File: src/rtl/isa_pkg.sv
// Instruction-set constants shared by the instruction memory, fetch and execute stages.
package isa_pkg;

    localparam int OPC_W   = 5;
    localparam int ADDR_W  = 12;
    localparam int INSTR_W = OPC_W + ADDR_W;

    typedef enum logic [OPC_W-1:0] {
        OP_LDAC   = 5'd3,
        OP_LDIAC  = 5'd5,
        OP_STAC   = 5'd8,
        OP_MVAC   = 5'd9,
        OP_MVACAR = 5'd10,
        OP_MVACR1 = 5'd11,
        OP_MVACR2 = 5'd12,
        OP_MVACR3 = 5'd13,
        OP_MVACR4 = 5'd14,
        OP_MVR1AC = 5'd15,
        OP_MVR2AC = 5'd16,
        OP_MVR3AC = 5'd17,
        OP_MVR4AC = 5'd18,
        OP_ADD    = 5'd19,
        OP_MULT   = 5'd20,
        OP_LSHIFT = 5'd21,
        OP_SUB    = 5'd22,
        OP_INAC   = 5'd23,
        OP_JPNZ   = 5'd24,
        OP_JMPZ   = 5'd26,
        OP_NOP    = 5'd28,
        OP_ENDOP  = 5'd31
    } opcode_e;

    typedef enum logic [2:0] {
        ST_IDLE,
        ST_FETCH,
        ST_LATCH,
        ST_ISSUE,
        ST_HALT
    } fetch_state_e;

endpackage

File: src/rtl/fetch_unit_if.sv
// Memory-read and instruction-issue signals between fetch, instruction memory and execute.
interface fetch_unit_if
    import isa_pkg::*;
#(
    parameter int ADDR_W  = isa_pkg::ADDR_W,
    parameter int INSTR_W = isa_pkg::INSTR_W
);
    logic [ADDR_W-1:0]  pc_addr;
    logic [INSTR_W-1:0] instr_in;
    logic               ir_valid;
    logic [OPC_W-1:0]   ir_opcode;
    logic [ADDR_W-1:0]  ir_operand;
    logic               ir_ready;
    logic               z_flag;

    modport master (
        output pc_addr, ir_valid, ir_opcode, ir_operand,
        input  instr_in, ir_ready, z_flag
    );

    modport slave (
        input  pc_addr, ir_valid, ir_opcode, ir_operand,
        output instr_in, ir_ready, z_flag
    );
endinterface

File: src/rtl/fetch_unit.sv
// Fetch stage: owns the PC, absorbs the one-cycle memory latency and issues one
// instruction at a time to execute, resolving jpnz/jmpz and halting on endop.
module fetch_unit
    import isa_pkg::*;
#(
    parameter int              ADDR_W   = 12,
    parameter int              INSTR_W  = 17,
    parameter logic [ADDR_W-1:0] START_PC = '0,
    parameter int              CNT_W    = 16
) (
    input  logic             clk,
    input  logic             rst,
    input  logic             start,
    fetch_unit_if.master     bus,
    output logic             busy,
    output logic             halted,
    output logic [CNT_W-1:0] retired
);

    fetch_state_e       state_reg, state_next;
    logic [ADDR_W-1:0]  pc_reg, pc_next;
    logic [INSTR_W-1:0] ir_reg, ir_next;
    logic [CNT_W-1:0]   retired_reg, retired_next;

    logic [OPC_W-1:0]   ir_opc;
    logic [ADDR_W-1:0]  ir_opd;
    logic               xfer;

    assign ir_opc = ir_reg[INSTR_W-1:ADDR_W];
    assign ir_opd = ir_reg[ADDR_W-1:0];
    assign xfer   = (state_reg == ST_ISSUE) && bus.ir_ready;

    always_ff @(posedge clk or posedge rst) begin
        if (rst) begin
            state_reg   <= ST_IDLE;
            pc_reg      <= START_PC;
            ir_reg      <= '0;
            retired_reg <= '0;
        end else begin
            state_reg   <= state_next;
            pc_reg      <= pc_next;
            ir_reg      <= ir_next;
            retired_reg <= retired_next;
        end
    end

    always_comb begin
        state_next   = state_reg;
        pc_next      = pc_reg;
        ir_next      = ir_reg;
        retired_next = retired_reg;

        case (state_reg)
            ST_IDLE, ST_HALT: begin
                if (start) begin
                    pc_next      = START_PC;
                    retired_next = '0;
                    state_next   = ST_FETCH;
                end
            end
            ST_FETCH: state_next = ST_LATCH;
            ST_LATCH: begin
                // Memory data for the address presented during FETCH is valid now.
                ir_next    = bus.instr_in;
                state_next = ST_ISSUE;
            end
            ST_ISSUE: begin
                if (xfer) begin
                    if (retired_reg != '1)
                        retired_next = retired_reg + CNT_W'(1);
                    state_next = ST_FETCH;
                    pc_next    = pc_reg + ADDR_W'(1);
                    case (ir_opc)
                        OP_ENDOP: begin
                            pc_next    = pc_reg;
                            state_next = ST_HALT;
                        end
                        OP_JPNZ: if (!bus.z_flag) pc_next = ir_opd;
                        OP_JMPZ: if (bus.z_flag)  pc_next = ir_opd;
                        default: ;
                    endcase
                end
            end
            default: state_next = ST_IDLE;
        endcase
    end

    // Outputs decode straight from registers; no input reaches an output combinationally.
    assign bus.pc_addr    = pc_reg;
    assign bus.ir_valid   = (state_reg == ST_ISSUE);
    assign bus.ir_opcode  = ir_opc;
    assign bus.ir_operand = ir_opd;
    assign busy           = (state_reg == ST_FETCH) || (state_reg == ST_LATCH) ||
                            (state_reg == ST_ISSUE);
    assign halted         = (state_reg == ST_HALT);
    assign retired        = retired_reg;

endmodule

File: src/flat_wrapper.sv
// flat-port wrapper written by rule: the top's interface ports become plain ports
module fetch_unit_flat import isa_pkg::*;
#(
    parameter int              ADDR_W   = 12,
    parameter int              INSTR_W  = 17,
    parameter logic [ADDR_W-1:0] START_PC = '0,
    parameter int              CNT_W    = 16
)
  (clk, rst, start, busy, halted, retired, bus_pc_addr, bus_ir_valid, bus_ir_opcode, bus_ir_operand, bus_instr_in, bus_ir_ready, bus_z_flag);
  fetch_unit_if #(.ADDR_W(ADDR_W), .INSTR_W(INSTR_W)) bus_i ();
  input  logic clk;
  input  logic rst;
  input  logic start;
  output logic busy;
  output logic halted;
  output logic [CNT_W-1:0] retired;
  output wire logic [$bits(bus_i.pc_addr)-1:0] bus_pc_addr;
  output wire logic [$bits(bus_i.ir_valid)-1:0] bus_ir_valid;
  output wire logic [$bits(bus_i.ir_opcode)-1:0] bus_ir_opcode;
  output wire logic [$bits(bus_i.ir_operand)-1:0] bus_ir_operand;
  input wire logic [$bits(bus_i.instr_in)-1:0] bus_instr_in;
  input wire logic [$bits(bus_i.ir_ready)-1:0] bus_ir_ready;
  input wire logic [$bits(bus_i.z_flag)-1:0] bus_z_flag;
  assign bus_pc_addr = bus_i.pc_addr;
  assign bus_ir_valid = bus_i.ir_valid;
  assign bus_ir_opcode = bus_i.ir_opcode;
  assign bus_ir_operand = bus_i.ir_operand;
  assign bus_i.instr_in = bus_instr_in;
  assign bus_i.ir_ready = bus_ir_ready;
  assign bus_i.z_flag = bus_z_flag;
  fetch_unit #(.ADDR_W(ADDR_W), .INSTR_W(INSTR_W), .START_PC(START_PC), .CNT_W(CNT_W)) u_core (.clk(clk), .rst(rst), .start(start), .bus(bus_i), .busy(busy), .halted(halted), .retired(retired));
endmodule
File: config.mk
export PLATFORM = ihp-sg13g2
export DESIGN_NAME = fetch_unit_flat
export DESIGN_NICKNAME = d
export VERILOG_FILES = /design/src/rtl/isa_pkg.sv /design/src/rtl/fetch_unit_if.sv /design/src/rtl/fetch_unit.sv /design/src/flat_wrapper.sv
export SDC_FILE = /design/constraint.sdc
export NUM_CORES = 1
export LEC_CHECK = 0
export BUFFER_PORTS_ARGS = -buffer_cell sg13g2_buf_2
export CAP_MARGIN = 20
export CORE_ASPECT_RATIO = 0.6
export CORE_MARGIN = 20
export CORE_UTILIZATION = 54
export DETAILED_ROUTE_END_ITERATION = 7
export GPL_ROUTABILITY_DRIVEN = 1
export PLACE_DENSITY = 0.88
export SKIP_CTS_REPAIR_TIMING = 1
export SYNTH_ARGS = -nofsm -noshare
export SYNTH_HDL_FRONTEND = slang
export SYNTH_SLANG_ARGS = --single-unit
export TNS_END_PERCENT = 50
File: constraint.sdc
create_clock -name clk -period 1.5 [get_ports clk]
set_clock_uncertainty 0.2 [all_clocks]
set_input_delay 0.075 -clock clk [delete_from_list [all_inputs] [get_ports clk]]
set_output_delay 0.075 -clock clk [all_outputs]
set_load 0.1 [all_outputs]
After elaboration in Yosys (flattened, before gate mapping)
Index checks and enable logic that the tools add are counted.
Storage, ports and cells
  flip-flop bits (word level): 48
  bits of input ports: 22
  word-level logic and storage cells: 41
Cells by class
  add/subtract/negate cells: 2
  eq/ne operators: 12
  muxes and demuxes: 14
  reduce and logical (&&, ||, !) cells: 9
Operators by type and width (count)
  $mux W12: 4
  $mux W16: 3
  $pmux W12 S3: 1
  $pmux W16 S2: 1
  $pmux W12 S2: 1
  $add A16 B1 Y16 const B: 1
  $ne A16 B16 Y1 const B: 1
  $eq A5 B5 Y1 const B: 3
  $add A12 B1 Y12 const B: 1
  $pmux W3 S4: 1
  $mux W3: 3
  $reduce_and A4 Y1: 2
  $eq A3 B2 Y1 const B: 2
  $ne A2 B1 Y1 const B: 2
  $ne A2 B2 Y1 const B: 2
  $eq A3 B1 Y1 const B: 1
  $eq A3 B3 Y1 const B: 1
  $logic_not A3 Y1: 1
  $logic_or A1 B1 Y1: 2
  $reduce_and A2 Y1: 1
  $reduce_bool A2 Y1: 1
  $reduce_or A2 Y1: 1
  $logic_and A1 B1 Y1: 1

Longest topological paths before layout
Gate-level depths: netlist of the first run.
  word-level depth: 5
  mapped depth: 7
  depth with buffers taken out: 6

Least setup slack after synthesis of the first run
Ideal clock, no wire load.
  path type: register -> register
  start: reg u_core.retired_reg[1] (netlist: u_core.retired[1])
  end: reg u_core.retired_reg[9] (netlist: u_core.retired[9])
  library setup time: 0.121 ns
  arrival: 1.390 ns
  path slack: -0.212 ns
  stages on the path, launching flop included: 7
  path buffers: 1
  period minus slack after synthesis: 1.712 ns
  cell sequence: dfrbpq_1 -> nand3_1 -> nor3_2 -> buf_8 -> nand3b_1 -> mux2_1 -> a21o_1
On the way
  word-level cells in the longest chain between the ends: 4
  elaborated cells on any way between the ends: 7
  those cells by class: add/sub (1); eq/ne (2); mux (3); reduce/logical (1)
Ends and longest elaborated chain
  from (decl): line fetch_unit.sv:23  | logic [CNT_W-1:0] retired_reg, retired_next;
  from (signal assigned): line fetch_unit.sv:43  | retired_reg <= retired_next;
  $add A16 B1 Y16: line fetch_unit.sv:70  | retired_next = retired_reg + CNT_W'(1);
  $mux W16: line fetch_unit.sv:69  | if (retired_reg != '1)
  $mux W16: line fetch_unit.sv:68  | if (xfer) begin
  $pmux W16 S2: line fetch_unit.sv:53  | case (state_reg)
Several ways; a longest one is shown, not always the timed one. The select of a mux whose other input is x is not followed.
A chain may end at the register's enable or synchronous reset.

Final worst setup path of the first run
  start: reg u_core.retired_reg[2] (netlist: u_core.retired[2])
  end: reg u_core.retired_reg[7] (netlist: u_core.retired[7])
Same word-level chain as after synthesis.

==> results of run 1 <==
==> cell usage after synthesis, drive strengths merged <==
| master | n |
|---|---|
| nand2 | 17 |
| nand3b | 2 |
| nor4 | 3 |
| nor2b | 7 |
| o21ai | 30 |
| a21oi | 19 |
| nand2b | 3 |
| dfrbpq | 48 |
| or2 | 3 |
| nand3 | 11 |
| nand4 | 5 |
| buf | 10 |
| a221oi | 2 |
| a22oi | 15 |
| xor2 | 2 |
| and2 | 16 |
| and4 | 4 |
| a21o | 3 |
| nor2 | 18 |
| nor3 | 14 |
| and3 | 1 |
| inv | 21 |
| mux2 | 21 |
==> power by group through the flow <==
stage                     logic (mW)  registers, mW  clock network, mW
after global routing            3.46           2.86              0.610
after detailed placement        3.22           2.82                  0
after floorplan                0.940           4.34                  0
after CTS                       3.23           2.80              0.564
final                           3.30           2.80              0.559
after global placement          3.17           2.80                  0
==> worst max-delay path: cells and delay by family, from the launching register on <==
kind	cells	cell delay, ns
AO/OA/AOI/OAI	1	0.11
buffers and inverters	1	0.13
flip-flops	1	0.22
multiplexers	1	0.17
AND/OR/NAND/NOR	3	0.49
==> per-layer routing <==
metal   GRT usage [%]  vias to the layer above
Metal1              -                     1258
Metal2           19.6                     1129
Metal3           13.3                       94
Metal4              0                        0
Metal5              0                        -
==> path summary, 6_finish.rpt <==
kind | endpoint | slack (ns) | depth (start not counted)
setup / recovery | u_core.retired[7] | 0.06 | 6
hold / removal | u_core.retired[5] | 0.12 | 2
setup reg to reg | u_core.retired[7] | 0.06 | 6
hold reg to reg | u_core.retired[5] | 0.12 | 2
max in group asynchronous | u_core.ir_reg[6] | 0.36 | 5
min in group asynchronous | u_core.bus.pc_addr[8] | 0.39 | 3
==> cell type report <==
class,count,area [um^2],area share [%]
Multi-Input combinational cell,196,2080,34.4
Inverter,21,116,1.92
Sequential cell,48,2390,39.6
Timing Repair Buffer,123,1280,21.1
Clock buffer,16,181,3.00
==> cell families (layout without fill, tap and decap cells) <==
family / Yosys count / in the layout / share of synthesized area (%)
xor gates and xnor gates: 2 / 2 / 0.621
buffers and inverters: 31 / 160 / 5.36
DFF: 48 / 48 / 50.3
muxes: 21 / 21 / 8.15
AOI/OAI and AO/OA: 69 / 69 / 14.5
and+or+nand+nor: 104 / 104 / 21.0
==> per-stage QoR <==
stage	hold slack (ns)	TNS [ns]
floorplan	-0.0528	-0.0496
global placement	0.0640	0
detailed placement	0.0643	0
CTS	-0.184	0
global route	0.145	-0.00363
finish	0.120	0
==> qor.csv, run 1 <==
stage,metric,value,unit
job,Max Cap Viol,0,
power,Clock power frac,8.4,%
sta,Fmax,693,MHz
synthesis,sequential fraction of the synthesis area,50.3,%
floorplan,chip width,160,um
power,Pint,3.61,mW
routing,drt total wl,10900,um
cts,"CTS clk-pin slew, worst paths",0.05,ns
layout,share of cells above drive strength 1,31.7,%
setup_path,Worst setup EP type,flip-flop,
floorplan,DIE AREA,0.0179,mm^2
synthesis,synthesized instance count,275,
routing,via/cell ratio,6.14,
setup_path,CP Data Required Time,1.42,ns
hold_path,Hold Crit Class,reg -> reg,
synthesis,Yosys top cell by area,dfrbpq_1,
routing,drc violations,0,
synthesis,largest cells by area after synthesis,"dfrbpq_1 (50%), mux2_1 (8.2%), o21ai_1 (5.8%), a21oi_1 (3.5%), a22oi_1 (3.5%)",
cts,CTS Buffer Depth,2,
cts,CTS root buffer,buf_4,
placed_design,dpl ws,0.0690,ns
floorplan,Die H,112,um
setup_path,Critical Path Fanout Max,6,
cts,# H-tree levels,3,
power,Leakage,178,nW
synthesis,flip-flop and latch count after synthesis,48,
layout,n_diodes,0,
synthesis,Ys Warns,1,
sta,slew margin rel.,86.9,%
cts,Num CTS Buffers,9,
synthesis,Syn Area/Cell,17.0,um^2
synthesis,post-synthesis cell area,0.00467,mm^2
cts,CTS tree,done,
layout,"non-filler cells, final",404,
global_route,maximum number of pins on one net before global-route repair,9,
setup_path,critical path cell sequence,"nand3_1, nor3_2, buf_2, a21oi_2, nand4_1, mux2_1",
synthesis,syn_nets,297,
routing,via count,2481,
routing,TritonRoute pass-1 iters,5,
cts,clk sinks,48,
layout,"most common cell after layout, fill and taps aside",buf_2,
placed_design,GP Congestion,0.537,
cts,later-pin clock latency in the skew report,0.24,ns
sta,Final period util,96.2,%
power,Combinational Power Share,49.6,%
power,Seq pwr share,42.0,%
routing,initial DRC count,112,
placed_design,hpwl dp,8480,um
sta,final hold vios,0,
global_route,vias in the first global route,2416,
floorplan,# rows,18,
floorplan,Tapcells,0,
layout,Fillers,344,
sta,pins over their fanout limit,0,
setup_path,startpoint types,flip-flop,
global_route,total track usage,8.02,%
floorplan,IO Pins,70,
layout,nets,421,
synthesis,Synth top area share,50.3,%
placed_design,Port Buffers,69,
routing,DR WL/cell,27.0,um
layout,"Non-Filler Cell Area, Final",0.00605,mm^2
power,sw frac,45.9,%
sta,final setup vio count,0,
setup_path,CP max stage cell,dfrbpq_2,
floorplan,initial core utilization,57.5,%
routing,top layer in use,Metal4,
synthesis,synth unique cells,33,
layout,Layout Utilization,74.4,%
layout,"commonest cells after routing, fill and taps aside","buf_2 (77), o21ai_1 (30), buf_1 (28), dfrbpq_1 (25), dfrbpq_2 (23)",
setup_path,"Arr. time, crit path",1.36,ns
global_route,initial antenna violation count,0,
routing,DR WL Metal4,554,um
setup_path,RR Startpoint,u_core.retired[2],
power,NetSw,3.05,mW
layout,Largest register FFs,17,
placed_design,Post-DP Area,0.00546,mm^2
power,PwrDens,1100,mW/mm^2
setup_path,Setup crit start,u_core.retired[2],
power,total chip power,6.66,mW
routing,wire length on Metal2,5240,um
hold_path,Hold Path Origin,u_core.retired[5],
global_route,Congestion Overflow GR,0,
floorplan,core area,0.00813,mm^2
run_status,outcome,completed,
routing,Metal3 routed WL,5110,um
sta,Final Slew Violations,0,
placed_design,cell count after placement,362,
sta,setup ws final,0.0572,ns
power,Max VDD drop,0.00786,V
global_route,first-pass GRT wire length,16200,um
setup_path,Slowest Stage Delay on Critical Path,0.22,ns
setup_path,Setup CP Type,reg -> reg,
routing,Routed Antenna Nets,0,
sta,min cycle time layout,1.44,ns
sta,worst-margin pin slew,0.329,ns
layout,layout-stage area growth over the synthesis result,29.5,%
(Power assumes the default switching activity.)
==> run 2: changes to the inputs <==
--- a/config.mk
+++ b/config.mk
@@ -7,7 +7,6 @@
 export LEC_CHECK = 0
 export BUFFER_PORTS_ARGS = -buffer_cell sg13g2_buf_2
 export CAP_MARGIN = 20
-export CORE_ASPECT_RATIO = 0.6
 export CORE_MARGIN = 20
 export CORE_UTILIZATION = 54
 export DETAILED_ROUTE_END_ITERATION = 7
==> run 2 against run 1 <==
  * Critical path depth rose by 1
  * Final area barely moved
  * First-iteration DRC count rose by 95%
  * Wire length rose by 4.3%
  * Core utilization rose by 0.65 points
  * Sequential cell count did not move
  * Worst setup slack got worse by 0.017 ns
  * Total power rose by 0.30%
  * Combinational power barely moved
  * Die area fell by 1.4%
  * Cell count rose by 1.2%
==> qor.csv, run 2 (synthesis results as in run 1) <==
stage,metric,value,unit
layout,nets,426,
floorplan,Tapcells,0,
routing,drc violations,0,
layout,"Non-Filler Cell Area, Final",0.00605,mm^2
sta,final hold vios,0,
cts,CTS tree,done,
layout,"commonest cells after routing, fill and taps aside","buf_2 (70), buf_1 (41), o21ai_1 (30), dfrbpq_1 (25), dfrbpq_2 (23)",
routing,initial DRC count,218,
floorplan,IO Pins,70,
power,Leakage,170,nW
hold_path,Hold Crit Class,reg -> reg,
layout,layout-stage area growth over the synthesis result,29.3,%
setup_path,"Arr. time, crit path",1.38,ns
floorplan,# rows,23,
global_route,vias in the first global route,2341,
layout,share of cells above drive strength 1,28.6,%
layout,Layout Utilization,75.1,%
power,Combinational Power Share,49.4,%
placed_design,Port Buffers,69,
routing,via count,2676,
setup_path,Setup CP Type,reg -> reg,
floorplan,core area,0.00805,mm^2
floorplan,Die H,133,um
layout,Largest register FFs,17,
routing,drt total wl,11400,um
global_route,initial antenna violation count,0,
global_route,total track usage,7.85,%
floorplan,DIE AREA,0.0177,mm^2
sta,worst-margin pin slew,0.352,ns
global_route,first-pass GRT wire length,15500,um
layout,n_diodes,0,
cts,later-pin clock latency in the skew report,0.24,ns
setup_path,Critical Path Fanout Max,7,
floorplan,chip width,133,um
power,Clock power frac,8.5,%
global_route,Congestion Overflow GR,0,
setup_path,Worst setup EP type,flip-flop,
cts,CTS Buffer Depth,2,
layout,Fillers,350,
cts,CTS root buffer,buf_4,
routing,Routed Antenna Nets,0,
layout,"most common cell after layout, fill and taps aside",buf_2,
routing,DR WL/cell,27.8,um
sta,Final period util,97.4,%
placed_design,GP Congestion,0.510,
setup_path,CP Data Required Time,1.42,ns
power,Seq pwr share,42.1,%
setup_path,Slowest Stage Delay on Critical Path,0.22,ns
routing,TritonRoute pass-1 iters,7,
setup_path,cell family with most CP delay,compound AO/OA/AOI/OAI gates,
cts,"CTS clk-pin slew, worst paths",0.05,ns
power,Max VDD drop,0.0106,V
routing,via/cell ratio,6.54,
placed_design,hpwl dp,8010,um
power,Pint,3.58,mW
power,sw frac,46.4,%
power,NetSw,3.10,mW
power,PwrDens,1110,mW/mm^2
placed_design,Post-DP Area,0.00544,mm^2
sta,Fmax,685,MHz
cts,Num CTS Buffers,9,
setup_path,startpoint types,flip-flop,
sta,final setup vio count,0,
sta,pins over their fanout limit,0,
run_status,outcome,completed,
setup_path,CP max stage cell,dfrbpq_1,
setup_path,CP bufs+invs,2,
cts,# H-tree levels,3,
job,Max Cap Viol,0,
floorplan,initial core utilization,58.0,%
setup_path,critical path cell sequence,"nor2b_2, buf_1, a22oi_1, a21o_1, buf_1, o21ai_1, o21ai_1",
sta,Final Slew Violations,0,
cts,clk sinks,48,
global_route,maximum number of pins on one net before global-route repair,9,
sta,slew margin rel.,86.0,%
sta,min cycle time layout,1.46,ns
[run 2: power by group through the flow]
stage	clock (mW)	combinational [mW]	sequential, mW
floorplan	0	0.940	4.34
detailed placement	0	3.19	2.82
global placement	0	3.13	2.79
finish	0.570	3.30	2.81
global route	0.629	3.44	2.86
CTS	0.573	3.19	2.80
[run 2: final cells by class]
class                      count  area (um^2)  share of cell area [%]
inverter                      21          116                    1.92
timing repair buffer         128         1280                    21.1
clock buffer                  16          181                    3.00
sequential                    48         2390                    39.6
multi-input combinational    196         2080                    34.4
[run 2: per-layer routing]
layer   GRT usage (%)  routed length (um)  part of all wire (%)  vias up
Metal4              0                 835                   7.3        6
Metal1              -                   -                     -     1274
Metal5              0                  26                  0.23        -
Metal3           11.5                4440                    39      168
Metal2           21.2                6080                    53     1228
[run 2: worst reg2reg max path: cells and delay by family, from the launching register on]
kind,cells,stage delay (ns)
simple gates,1,0.20
buf+inv,2,0.27
flops,1,0.22
compound gates,4,0.45
[run 2: path summary, 6_finish.rpt]
check / start / to / cells past startpoint / slack, ns
min: u_core.retired[14] / u_core.retired[14] / 2 / 0.12
max in group asynchronous: rst / u_core.ir_reg[13] / 5 / 0.31
max: u_core.state_reg[1] / u_core.bus.pc_addr[1] / 7 / 0.04
min reg2reg: u_core.retired[14] / u_core.retired[14] / 2 / 0.12
max reg2reg: u_core.state_reg[1] / u_core.bus.pc_addr[1] / 7 / 0.04
min in group asynchronous: rst / u_core.retired[9] / 3 / 0.36
[run 2: through the flow]
| step | cells | setup TNS, ns | hold slack [ns] | total power [mW] | setup slack, ns |
|---|---|---|---|---|---|
| 3_3_place_gp | 365 | 0 | 0.0628 | 5.92 | 0.133 |
| 4_1_cts | 381 | 0 | -0.180 | 6.56 | 0.00130 |
| 6_report | 409 | 0 | 0.123 | 6.68 | 0.0397 |
| 3_5_place_dp | 365 | 0 | 0.0648 | 6.01 | 0.0184 |
| 2_1_floorplan | 275 | -0.0496 | -0.0528 | 5.28 | -0.0496 |
| 5_1_grt | 409 | -0.132 | 0.138 | 6.93 | -0.0495 |
==> run 3: changes to the inputs <==
--- a/config.mk
+++ b/config.mk
@@ -11,6 +11,7 @@
 export CORE_UTILIZATION = 54
 export DETAILED_ROUTE_END_ITERATION = 7
 export GPL_ROUTABILITY_DRIVEN = 1
+export GPL_TIMING_DRIVEN = 0
 export PLACE_DENSITY = 0.88
 export SKIP_CTS_REPAIR_TIMING = 1
 export SYNTH_ARGS = -nofsm -noshare
==> run 3 against run 2 <==
  * Critical path depth did not move
  * Sequential power barely moved
  * Clock-buffer cell count did not move
  * Die area did not move
  * Via count fell by 0.93%
  * Worst setup slack got worse by 0.0046 ns
  * Clock power fell by 1%
  * Core utilization rose by 2.2 points
  * Cell count rose by 2.7%
  * Non-clock buffer count rose by 11
  * Critical endpoint is now u_core.ir_reg[15]
  * Largest cell class unchanged
  * Highest routed layer unchanged
==> qor.csv, run 3 (synthesis results as in run 1) <==
stage,metric,value,unit
hold_path,Hold Crit Class,in -> reg,
layout,share of cells above drive strength 1,30.7,%
layout,Fillers,327,
setup_path,Worst setup EP type,flip-flop,
setup_path,Setup crit start,u_core.state_reg[1],
setup_path,Setup CP Type,reg -> reg,
power,PwrDens,1090,mW/mm^2
setup_path,"Arr. time, crit path",1.37,ns
routing,DR WL/cell,26.9,um
setup_path,cells on worst reg2reg path,7,
setup_path,CP Data Required Time,1.40,ns
placed_design,hpwl dp,7990,um
cts,CTS Buffer Depth,2,
run_status,outcome,completed,
cts,clk sinks,48,
routing,via count,2651,
floorplan,IO Pins,70,
floorplan,chip width,133,um
routing,drc violations,0,
setup_path,Critical Path Fanout Max,8,
job,Max Cap Viol,0,
setup_path,startpoint types,flip-flop,
routing,drt total wl,11300,um
layout,Largest register FFs,17,
routing,Routed Antenna Nets,0,
sta,min cycle time layout,1.46,ns
floorplan,Tapcells,0,
layout,n_diodes,0,
global_route,first-pass GRT wire length,15700,um
placed_design,cell count after placement,362,
floorplan,initial core utilization,58.0,%
layout,"Non-Filler Cell Area, Final",0.00622,mm^2
global_route,vias in the first global route,2374,
sta,Final period util,97.7,%
setup_path,RR Startpoint,u_core.state_reg[1],
floorplan,core area,0.00805,mm^2
cts,later-pin clock latency in the skew report,0.22,ns
cts,Num CTS Buffers,9,
sta,pins over their fanout limit,0,
sta,final hold vios,0,
cts,CTS tree,done,
placed_design,Port Buffers,69,
global_route,total track usage,7.93,%
placed_design,GP Congestion,0.511,
sta,worst-margin pin slew,0.322,ns
layout,layout-stage area growth over the synthesis result,33.2,%
sta,final setup vio count,0,
layout,"non-filler cells, final",420,
cts,CTS root buffer,buf_4,
sta,Final Slew Violations,0,
global_route,initial antenna violation count,0,
placed_design,Post-DP Area,0.00547,mm^2
routing,via/cell ratio,6.31,
routing,TritonRoute pass-1 iters,4,
setup_path,Worst R2R End,u_core.ir_reg[15],
global_route,maximum number of pins on one net before global-route repair,9,
floorplan,Die H,133,um
layout,nets,437,
routing,initial DRC count,207,
cts,# H-tree levels,3,
power,total chip power,6.80,mW
setup_path,Reg2Reg Setup Slack,0.04,ns
sta,slew margin rel.,87.2,%
power,Max VDD drop,0.0126,V
setup_path,critical path capture point,u_core.ir_reg[15],
floorplan,# rows,23,
layout,"most common cell after layout, fill and taps aside",buf_2,
cts,"CTS clk-pin slew, worst paths",0.05,ns
layout,"commonest cells after routing, fill and taps aside","buf_2 (77), buf_1 (42), o21ai_1 (30), dfrbpq_1 (25), dfrbpq_2 (23)",
sta,Fmax,683,MHz
floorplan,DIE AREA,0.0177,mm^2
power,Leakage,166,nW
global_route,Congestion Overflow GR,0,
run 3: cell type report:
class | count | area (um^2) | area share [%]
inverters | 21 | 120 | 1.92
multi-input cells | 196 | 2070 | 33.3
repair buffers | 130 | 1320 | 21.2
flip-flops and latches | 48 | 2390 | 38.5
clock buffers | 16 | 181 | 2.92
plain buffers | 9 | 134 | 2.16
run 3: critical path, stage by stage, from the launching register on:
cell,delay [ns]
dfrbpq_1,0.22
nor2b_2,0.16
buf_1,0.11
nor2b_1,0.13
buf_8,0.12
buf_2,0.10
buf_4,0.13
mux2_1,0.18
run 3: metal layers:
metal	vias to the layer above	global-route usage, %	routed length (um)
Metal5	-	0	8
Metal4	2	0	700
Metal3	131	11.1	4420
Metal2	1222	22.1	6180
Metal1	1296	-	-
run 3: report_power, final:
part	switching (mW)	total, mW	internal (mW)
Combinational	2.51	3.44	0.935
Clock	0.290	0.564	0.273
Sequential	0.329	2.79	2.46
run 3: how the worst min path moves through the flow:
stage	start	slack, ns	endpoint	depth (start not counted)
finish	bus_z_flag	0.10	u_core.bus.pc_addr[8]	6
global route	bus_z_flag	0.12	u_core.bus.pc_addr[8]	6
CTS	bus_instr_in[4]	-0.17	u_core.ir_reg[4]	2
detailed placement	bus_instr_in[0]	0.06	u_core.ir_reg[0]	2
global placement	bus_instr_in[5]	0.06	u_core.ir_reg[5]	2
floorplan	start	-0.05	u_core.retired[15]	1
run 3: through the flow:
stage	TNS, ns	utilization, %	hold WS (ns)	setup WS (ns)
after floorplan	-0.0496	-	-0.0528	-0.0496
after global placement	-8.44	66.3	0.0632	-0.185
after detailed placement	-2.58	67.9	0.0646	-0.221
after CTS	-3.06	70.2	-0.173	-0.254
after global routing	-0.281	77.3	0.116	-0.0617
final	0	77.3	0.103	0.0352
